[src/rtl/pipeline_ctrl_sequencer.sv]
// ============================================================================
// Module      : pipeline_ctrl_sequencer
// Description : Central pipeline controller. Merges load-use stall, taken
//               branch flush and interrupt entry/exit into per-stage enable
//               and flush controls. Interrupt entry is drain -> push -> vector.
// Revision    : 1.0 - initial release
// ============================================================================
`default_nettype none

module pipeline_ctrl_sequencer #(
    parameter int DRAIN_CYCLES = 3
) (
    input  logic clk,
    input  logic rst,
    input  logic hz_stall,
    input  logic br_taken,
    input  logic intr,
    input  logic rti_ex,
    output logic en_pc,
    output logic en_if_id,
    output logic en_id_ex,
    output logic flush_if_id,
    output logic flush_id_ex,
    output logic flush_ex_mem,
    output logic int_push,
    output logic int_vec_sel,
    output logic int_ack,
    output logic in_isr
);

    localparam int CW = $clog2(DRAIN_CYCLES + 1);
    localparam logic [CW-1:0] C_CNT_LOAD = CW'(DRAIN_CYCLES);
    localparam logic [CW-1:0] C_CNT_ONE  = CW'(1);

    localparam logic [1:0] S_RUN   = 2'd0;
    localparam logic [1:0] S_DRAIN = 2'd1;
    localparam logic [1:0] S_PUSH  = 2'd2;
    localparam logic [1:0] S_VEC   = 2'd3;

    logic [1:0]    r_state;
    logic [1:0]    w_state_nxt;
    logic [CW-1:0] r_cnt;
    logic [CW-1:0] w_cnt_nxt;
    logic          r_int_pend;
    logic          w_int_pend_nxt;
    logic          r_in_isr;
    logic          w_in_isr_nxt;

    // ------------------------------------------------------------------------
    // State register
    // ------------------------------------------------------------------------
    always_ff @(posedge clk) begin
        if (rst) begin
            r_state    <= S_RUN;
            r_cnt      <= '0;
            r_int_pend <= 1'b0;
            r_in_isr   <= 1'b0;
        end else begin
            r_state    <= w_state_nxt;
            r_cnt      <= w_cnt_nxt;
            r_int_pend <= w_int_pend_nxt;
            r_in_isr   <= w_in_isr_nxt;
        end
    end

    // ------------------------------------------------------------------------
    // Next-state logic
    // ------------------------------------------------------------------------
    always_comb begin
        w_state_nxt    = r_state;
        w_cnt_nxt      = r_cnt;
        w_in_isr_nxt   = r_in_isr;
        w_int_pend_nxt = r_int_pend | intr;

        case (r_state)
            S_RUN: begin
                // A stall defers every other event; they are re-evaluated next cycle.
                if (!hz_stall) begin
                    if (br_taken || rti_ex) begin
                        if (rti_ex) begin
                            w_in_isr_nxt = 1'b0;
                        end
                    end else if (r_int_pend && !r_in_isr) begin
                        w_state_nxt = S_DRAIN;
                        w_cnt_nxt   = C_CNT_LOAD;
                    end
                end
            end
            S_DRAIN: begin
                if (!hz_stall) begin
                    if (br_taken) begin
                        // Branch target becomes the return PC, so drain restarts.
                        w_cnt_nxt = C_CNT_LOAD;
                    end else begin
                        if (r_cnt != '0) begin
                            w_cnt_nxt = r_cnt - C_CNT_ONE;
                        end
                        if (r_cnt <= C_CNT_ONE) begin
                            w_state_nxt = S_PUSH;
                        end
                    end
                end
            end
            S_PUSH: begin
                w_state_nxt = S_VEC;
            end
            S_VEC: begin
                w_state_nxt    = S_RUN;
                w_in_isr_nxt   = 1'b1;
                w_int_pend_nxt = intr;
            end
            default: begin
                w_state_nxt = S_RUN;
            end
        endcase
    end

    // ------------------------------------------------------------------------
    // Output logic
    // ------------------------------------------------------------------------
    always_comb begin
        en_pc        = 1'b1;
        en_if_id     = 1'b1;
        en_id_ex     = 1'b1;
        flush_if_id  = 1'b0;
        flush_id_ex  = 1'b0;
        flush_ex_mem = 1'b0;
        int_push     = 1'b0;
        int_vec_sel  = 1'b0;
        int_ack      = 1'b0;

        if (rst) begin
            en_pc        = 1'b0;
            en_if_id     = 1'b0;
            en_id_ex     = 1'b0;
            flush_if_id  = 1'b1;
            flush_id_ex  = 1'b1;
            flush_ex_mem = 1'b1;
        end else begin
            case (r_state)
                S_RUN: begin
                    if (hz_stall) begin
                        en_pc        = 1'b0;
                        en_if_id     = 1'b0;
                        en_id_ex     = 1'b0;
                        flush_ex_mem = 1'b1;
                    end else if (br_taken) begin
                        flush_if_id = 1'b1;
                        flush_id_ex = 1'b1;
                    end else if (!rti_ex && r_int_pend && !r_in_isr) begin
                        en_pc       = 1'b0;
                        flush_if_id = 1'b1;
                    end
                end
                S_DRAIN: begin
                    if (hz_stall) begin
                        en_pc        = 1'b0;
                        en_if_id     = 1'b0;
                        en_id_ex     = 1'b0;
                        flush_ex_mem = 1'b1;
                    end else if (br_taken) begin
                        flush_if_id = 1'b1;
                        flush_id_ex = 1'b1;
                    end else begin
                        en_pc       = 1'b0;
                        flush_if_id = 1'b1;
                    end
                end
                S_PUSH: begin
                    int_push    = 1'b1;
                    en_pc       = 1'b0;
                    flush_if_id = 1'b1;
                end
                S_VEC: begin
                    int_vec_sel = 1'b1;
                    int_ack     = 1'b1;
                    flush_if_id = 1'b1;
                end
                default: begin
                    en_pc = 1'b1;
                end
            endcase
        end
    end

    assign in_isr = r_in_isr & ~rst;

endmodule

`default_nettype wire

[config.mk]
export PLATFORM = ihp-sg13g2
export DESIGN_NAME = pipeline_ctrl_sequencer
export DESIGN_NICKNAME = d
export VERILOG_FILES = /design/src/rtl/pipeline_ctrl_sequencer.sv
export SDC_FILE = /design/constraint.sdc
export NUM_CORES = 1
export LEC_CHECK = 0
export BUFFER_PORTS_ARGS = -buffer_cell sg13g2_buf_2
export CAP_MARGIN = 15
export CORE_AREA = 20 20 83 86
export CTS_CLUSTER_DIAMETER = 60
export CTS_CLUSTER_SIZE = 4
export DETAILED_ROUTE_END_ITERATION = 10
export DIE_AREA = 0 0 103 106
export HOLD_SLACK_MARGIN = 0.05
export MAX_ROUTING_LAYER = Metal4
export SYNTH_ARGS = -nofsm -noshare
export SYNTH_HDL_FRONTEND = slang
export SYNTH_SLANG_ARGS = --single-unit
[constraint.sdc]
create_clock -name clk -period 0.8 [get_ports clk]
set_input_delay 0.16 -clock clk [delete_from_list [all_inputs] [get_ports clk]]
set_output_delay 0.16 -clock clk [all_outputs]
set_load 0.01 [all_outputs]
[ihp-sg13g2_excerpts/config.mk]
# Excerpt of ihp-sg13g2/config.mk
# The design's config.mk overrides what is set with ?=.
export DONT_USE_CELLS += \
sg13g2_lgcp_1 \
sg13g2_sighold \
sg13g2_slgcp_1 \
sg13g2_dfrbp_2
export MIN_ROUTING_LAYER    ?= Metal2
export MAX_ROUTING_LAYER    ?= Metal5
[ihp-sg13g2_excerpts/tech.lef]
# Excerpt of ihp-sg13g2/lef/sg13g2_tech.lef
LAYER Metal2
  TYPE ROUTING ;
  DIRECTION VERTICAL ;
  PITCH 0.48 ;
  WIDTH 0.20 ;
END Metal2
LAYER Metal3
  TYPE ROUTING ;
  DIRECTION HORIZONTAL ;
  PITCH 0.42 ;
  WIDTH 0.20 ;
END Metal3
LAYER Metal4
  TYPE ROUTING ;
  DIRECTION VERTICAL ;
  PITCH 0.48 ;
  WIDTH 0.20 ;
END Metal4
LAYER Metal5
  TYPE ROUTING ;
  DIRECTION HORIZONTAL ;
  PITCH 0.42 ;
  WIDTH 0.20 ;
END Metal5
# Excerpt of ihp-sg13g2/lef/sg13g2_stdcell.lef
SITE CoreSite
  CLASS CORE ;
  SIZE 0.48 BY 3.78 ;
END CoreSite
[ihp-sg13g2_excerpts/setRC.tcl]
# Excerpt of ihp-sg13g2/setRC.tcl
# Resistance in kohm and capacitance in pF, per um of wire. Final timing uses extracted values instead.
set_layer_rc -layer Metal2 -resistance 2.53519E-03 -capacitance 1.69121E-04
set_layer_rc -layer Metal3 -resistance 1.54329E-03 -capacitance 1.82832E-04
set_layer_rc -layer Metal4 -resistance 6.31424E-04 -capacitance 1.66454E-04
set_layer_rc -layer Metal5 -resistance 6.84051E-04 -capacitance 8.57431E-05
set_wire_rc -signal -resistance 2.07259E-03 -capacitance 1.73072E-04
set_wire_rc -clock -resistance 2.48603E-03 -capacitance 1.44812E-04
[ihp-sg13g2_excerpts/cells.lib]
/* Parts of the Liberty data used for synthesis and timing (excerpt, values as in the source). It
   holds, for a selection of cell families, the type with the most total area after synthesis. It
   also covers part of the worst setup path after synthesis. Delay tables are given for some arcs of
   that path, cut to the rows and columns near its slews and loads. Of an arc's conditions, only
   those that set its delay on the path are kept. Other cells, attributes and tables are omitted. */
/* ihp-sg13g2/lib/sg13g2_stdcell_typ_1p20V_25C.lib */
library (sg13g2_stdcell_typ_1p20V_25C) {
  delay_model : table_lookup;
  capacitive_load_unit (1,pf);
  leakage_power_unit : "1pW";
  time_unit : "1ns";
  voltage_unit : "1V";
  nom_temperature : 25;
  nom_voltage : 1.2;
  operating_conditions (sg13g2_stdcell_typ_1p20V_25C) {
    process : 1;
    temperature : 25;
    voltage : 1.2;
  }
  lu_table_template (TIMING_DELAY_7x7ds1) {
    variable_1 : input_net_transition;
    variable_2 : total_output_net_capacitance;
  }
  cell (sg13g2_a21o_1) {
    area : 12.7008;
    pin (X) {
      direction : "output";
      function : "((A1*A2)+B1)";
      max_capacitance : 0.3;
      timing () {
        related_pin : "A1";
        timing_sense : positive_unate;
        timing_type : combinational;
        when : "!B1";
        cell_fall (TIMING_DELAY_7x7ds1) {
          index_1 ("0.0186, 0.0966");
          index_2 ("0.001, 0.0234");
          values ( \
            "0.0920313, 0.15567", \
            "0.121914, 0.18623" \
          );
        }
      }
    }
    pin (A1) {
      direction : "input";
      capacitance : 0.00271758;
    }
    pin (A2) {
      direction : "input";
      capacitance : 0.00280734;
    }
    pin (B1) {
      direction : "input";
      capacitance : 0.00263163;
    }
  }
  cell (sg13g2_a21oi_1) {
    area : 9.072;
    cell_leakage_power : 114.477;
    pin (Y) {
      direction : "output";
      function : "!((A1*A2)+B1)";
      max_capacitance : 0.3;
    }
    pin (A1) {
      direction : "input";
      capacitance : 0.00301392;
    }
    pin (A2) {
      direction : "input";
      capacitance : 0.00304949;
    }
    pin (B1) {
      direction : "input";
      capacitance : 0.00287829;
    }
  }
  cell (sg13g2_buf_1) {
    area : 7.2576;
    pin (X) {
      direction : "output";
      function : "A";
      max_capacitance : 0.3;
      timing () {
        related_pin : "A";
        timing_sense : positive_unate;
        timing_type : combinational;
        cell_rise (TIMING_DELAY_7x7ds1) {
          index_1 ("0.0186, 0.0966");
          index_2 ("0.001, 0.0234, 0.039");
          values ( \
            "0.0497009, 0.115315, 0.158891", \
            "0.0829743, 0.149228, 0.192875" \
          );
        }
      }
    }
    pin (A) {
      direction : "input";
      capacitance : 0.00226339;
    }
  }
  cell (sg13g2_dfrbpq_1) {
    area : 48.9888;
    cell_leakage_power : 510.516;
    pin (Q) {
      direction : "output";
      function : "IQ";
      max_capacitance : 0.3;
      timing () {
        related_pin : "CLK";
        timing_sense : non_unate;
        timing_type : rising_edge;
        cell_rise (TIMING_DELAY_7x7ds1) {
          index_1 ("0.0186, 0.0966");
          index_2 ("0.001, 0.0234, 0.039, 0.0648");
          values ( \
            "0.156312, 0.221556, 0.264872, 0.336742", \
            "0.193883, 0.259702, 0.303134, 0.374646" \
          );
        }
      }
    }
    pin (CLK) {
      direction : "input";
      capacitance : 0.00276968;
    }
    pin (D) {
      direction : "input";
      capacitance : 0.00141962;
    }
    pin (RESET_B) {
      direction : "input";
      capacitance : 0.00508666;
    }
    ff (IQ,IQN) {
      clear : "RESET_B'";
      clocked_on : "CLK";
      next_state : "D";
    }
  }
  cell (sg13g2_inv_1) {
    area : 5.4432;
    pin (Y) {
      direction : "output";
      function : "!(A)";
      max_capacitance : 0.3;
      timing () {
        related_pin : "A";
        timing_sense : negative_unate;
        timing_type : combinational;
        cell_rise (TIMING_DELAY_7x7ds1) {
          index_1 ("0.0186, 0.0966");
          index_2 ("0.001, 0.0234");
          values ( \
            "0.0205647, 0.0848969", \
            "0.0398334, 0.127379" \
          );
        }
      }
    }
    pin (A) {
      direction : "input";
      capacitance : 0.00286745;
    }
  }
  cell (sg13g2_nor2b_1) {
    area : 9.072;
    cell_leakage_power : 130.258;
    pin (Y) {
      direction : "output";
      function : "!(A+!B_N)";
      max_capacitance : 0.3;
    }
    pin (A) {
      direction : "input";
      capacitance : 0.00292348;
    }
    pin (B_N) {
      direction : "input";
      capacitance : 0.00226593;
    }
  }
  cell (sg13g2_o21ai_1) {
    area : 9.072;
    cell_leakage_power : 126.64;
    pin (Y) {
      direction : "output";
      function : "!((A1+A2)*B1)";
      max_capacitance : 0.3;
    }
    pin (A1) {
      direction : "input";
      capacitance : 0.00337155;
    }
    pin (A2) {
      direction : "input";
      capacitance : 0.0033406;
    }
    pin (B1) {
      direction : "input";
      capacitance : 0.00320963;
    }
  }
}
# [Cells and area after synthesis, for the excerpt's cell types]
[synth_cells_by_type] cell="dfrbpq_1" n=6 area_um2=293.9
[synth_cells_by_type] cell="a21oi_1" n=7 area_um2=63.5
[synth_cells_by_type] cell="o21ai_1" n=6 area_um2=54.4
[synth_cells_by_type] cell="nor2b_1" n=5 area_um2=45.4
[synth_cells_by_type] cell="a21o_1" n=3 area_um2=38.1
[synth_cells_by_type] cell="inv_1" n=5 area_um2=27.2
[synth_cells_by_type] cell="buf_1" n=2 area_um2=14.5
[synth_cells_by_type] cell="other types (16)" n=27 area_um2=279.4
[synth_cells_by_type] cell="total" n=61 area_um2=816.4

# [Worst setup path after synthesis, arc by arc]
# Ideal clock, no wire load.
[synth_path_start] path_kind="register to output" launch_clk_at_ns=0.0000
[synth_path_arcs] cell="dfrbpq_1" pins="CLK -> Q" edges="rise -> rise" in_slew_ns=0.0000 load_pF=0.0282 cell_delay_ns=0.2258
[synth_path_arcs] cell="inv_1" pins="A -> Y" edges="rise -> fall" in_slew_ns=0.1224 load_pF=0.0058 cell_delay_ns=0.0615
[synth_path_arcs] cell="a21o_1" pins="A1 -> X" edges="fall -> fall" in_slew_ns=0.0429 load_pF=0.0128 cell_delay_ns=0.1350
[synth_path_arcs] cell="inv_1" pins="A -> Y" edges="fall -> rise" in_slew_ns=0.0559 load_pF=0.0123 cell_delay_ns=0.0678
[synth_path_arcs] cell="buf_1" pins="A -> X" edges="rise -> rise" in_slew_ns=0.0633 load_pF=0.0100 cell_delay_ns=0.0953
[synth_path_end] arrival_time_ns=0.5854 required_ns=0.6400 slack_ns=0.0546

==> impl_metrics.json <==
{
  "slew_headroom_pct": 94.8,
  "fin_skew_ps": 0.140,
  "clock_sinks": 6,
  "syn_inst": 61,
  "final.min_clock_period_ps": 916,
  "combPwrFrac_pct": 14.7,
  "numPortBuffers": 15,
  "gp_congestion": 0.639,
  "crit_cells": 4,
  "fmax_mhz": 1090,
  "slowest_stage": "dfrbpq_2",
  "p_int_uw": 537,
  "antenna_left": 0,
  "drc_errors": 0,
  "metal4_usage_pct": 0.230,
  "holdPathStages": 3,
  "ff2ff_setup_slack_ps": 20,
  "finalSetupViolations": 9,
  "drv_fanout": 0,
  "hold_viol_final": 0,
  "seq_power_share_pct": 63.4,
  "drt_iter0_markers": 24,
  "grt_use_metal2_pct": 6.62,
  "ys_ff_latch": 6,
  "cts_root_buf": "buf_2",
  "stdcell_count": 94,
  "cts.reportedPaths.clkPinSlew_ps": 40,
  "worstPathMaxFanout": 5,
  "endpoint_kind": "output port",
  "num_tap_cells": 0,
  "slowest_delay_ps": 200,
  "clock_latency_ps": 150,
  "synth_area_leader_cell": "dfrbpq_1",
  "fp.dieW_um": 103,
  "startpoint_type": "flop",
  "vias_per_cell": 5.14,
  "min_path_type": "input port to flop",
  "synth.yosys.warnings": 1,
  "grt-ovfl-total": 0,
  "cap_violations": 0,
  "crit_family": "flip-flops",
  "grt_pass1_vias": 517,
  "ys_top_cells_by_area": "dfrbpq_1, a21oi_1, o21ai_1",
  "dp.cells": 87,
  "totalWireLength_um": 1910,
  "coreArea_um2": 3770,
  "reg2reg_from": "r_state[0]",
  "ir_worst_vdd_v": 0.00269,
  "switchingPower_uw": 131,
  "slew_viol_final": 0,
  "critPathArrivalTime_ps": 760,
  "clockBufferDepth": 2,
  "fin_crit_sh_pct": 115,
  "start_util_pct": 21.6,
  "cts_buffers": 3,
  "postLayoutCoreUtil_pct": 29.4,
  "fillers": 266,
  "min_to": "r_int_pend",
  "critPathKind": "flop to output port",
  "switching_share_pct": 19.6,
  "ios": 16,
  "antenna_found_initial": 0,
  "seqCellArea_um2": 299,
  "busiest_layer": "Metal2",
  "yosysTopAreaCellShare_pct": 36.0,
  "drive_above_1_share_pct": 36.2,
  "path_buf_inv": 1,
  "dieArea_um2": 10900,
  "grt_start_max_net_pins": 9,
  "rsz0062_at_grt": "true",
  "leakagePower_uw": 0.170,
  "synth_area_um2": 816,
  "violations": "negative setup slack",
  "r2r_end": "r_cnt[0]",
  "path_cells": "or3_1, a21o_1, a21oi_2, buf_2",
  "multi_input_area_um2": 452,
  "critPathLaunch": "r_state[1]",
  "min_from": "intr",
  "outcome": "finished with violations",
  "tritoncts": "built",
  "final_nets": 102,
  "vias": 483,
  "grt_pass1_wl_um": 3020,
  "avgSynthCellArea_um2": 13.4,
  "die_h_um": 106,
  "syn2layout_area_growth_pct": 36.0,
  "layout_setup_ws_ps": -116,
  "postCtsHoldBufs": 0,
  "ys_seq_area_share_pct": 36.0,
  "tightestPinTransition_ps": 130,
  "power_frac_clock_pct": 21.9,
  "first_pass_iters": 4,
  "num_antenna_cells": 0,
  "r2r_cells": 4,
  "avgRoutedWirePerCell_um": 20.4,
  "pre_cts_ws_ps": -13.2,
  "hpwlAfterDp_um": 1520,
  "required_ps": 640,
  "p_per_area_nw_per_um2": 601,
  "num_rows": 16,
  "yosys.cell_types.count": 23,
  "h-tree-depth": 1,
  "grt.total_usage_pct": 3.70,
  "grtUsagemetal3_pct": 4.08
}
==> tightest hold or removal path, delay by kind of cell <==
| family | cells | cell delay (ps) |
|---|---|---|
| compound gates | 1 | 50 |
| simple gates | 1 | 30 |
| buf+inv | 1 | 60 |
==> placed cells by master (no fill, tap or decap) <==
| cell | synthesis | layout |
|---|---|---|
| inv_1 | 5 | 5 |
| nand4_1 | 1 | 1 |
| nand2_2 | 0 | 1 |
| dfrbpq_2 | 0 | 3 |
| nor2b_2 | 0 | 1 |
| nor2_1 | 6 | 5 |
| a221oi_1 | 1 | 1 |
| nor2b_1 | 5 | 4 |
| nand2b_1 | 2 | 2 |
| a21oi_2 | 1 | 2 |
| a22oi_1 | 1 | 1 |
| buf_1 | 2 | 9 |
| buf_2 | 0 | 22 |
| buf_8 | 1 | 1 |
| nor3_1 | 1 | 1 |
| nor2_2 | 2 | 3 |
| tiehi | 1 | 6 |
| a21o_1 | 3 | 3 |
| or3_1 | 3 | 3 |
| and2_1 | 2 | 2 |
| nand2_1 | 2 | 1 |
| or2_2 | 1 | 1 |
| a21oi_1 | 7 | 6 |
| o21ai_1 | 6 | 6 |
| nand3_1 | 1 | 1 |
| dfrbpq_1 | 6 | 3 |
==> cell type report <==
type,instances,area share [%]
flip-flops and latches,6,27.0
tie cells,6,3.92
repair buffers,29,23.5
multi-input cells,45,40.7
clock buffers,3,2.45
inverters,5,2.45
==> power groups by stage <==
stage          Sequential, µW  Clock (µW)  Combinational [µW]
6_report                  423         146                98.2
5_1_grt                   423         169                 110
4_1_cts                   423         157                97.6
3_5_place_dp              427           0                93.6
3_3_place_gp              427           0                92.8
2_1_floorplan             425           0                56.8
==> through the flow <==
stage / hold WS (ps) / TNS, ps / power (µW) / instance area [µm²]
finish: 176 / -599 / 667 / 1110
global route: 176 / -1250 / 702 / 1110
floorplan: 255 / 0 / 482 / 853
global placement: 322 / 0 / 520 / 1010
detailed placement: 333 / -13.2 / 520 / 1010
CTS: 172 / -704 / 677 / 1090
==> worst max path at each step <==
| stage | end | slack (ps) |
|---|---|---|
| after floorplan | en_if_id | 50 |
| after global placement | r_cnt[0] | 3 |
| after detailed placement | r_cnt[0] | -10 |
| after CTS | en_pc | -130 |
| after global routing | en_pc | -180 |
| final | en_pc | -120 |
==> state kept, by name, summed over array words and instances, names as in the netlist <==
name and cells:
r_cnt 2, r_int_pend 1, r_state 2, r_in_isr 1
==> layer usage <==
metal   wire (µm)  share of wire (%)
Metal2       1060                 55
Metal3        803                 42
Metal4         49                2.6
Metal5          0                  0
==> cell families (layout without fill, tap and decap cells) <==
kind of cell / Yosys count / after routing / share of synthesized area [%]
compound gates: 19 / 19 / 24.0
buf+inv: 9 / 37 / 9.78
flops: 6 / 6 / 36.0
other cells: 1 / 6 / 0.889
simple gates: 26 / 26 / 29.3
==> timing repair <==
item	4_1_cts	5_1_grt
endpoints found under the setup margin	11	14
pin swaps	5	3
setup buffers	3	1
resized for setup	8	3
==> synth_stat cells <==
cell type  number
nor2b_1         5
a22oi_1         1
nor2_1          6
nand3_1         1
nand2_1         2
buf_8           1
a21oi_1         7
or2_2           1
a221oi_1        1
or3_1           3
dfrbpq_1        6
and2_1          2
nor2_2          2
o21ai_1         6
inv_1           5
nand4_1         1
buf_4           1
a21o_1          3
nand2b_1        2
nor3_1          1
buf_1           2
a21oi_2         1
tiehi           1
Power figures use the tool's default switching activity.
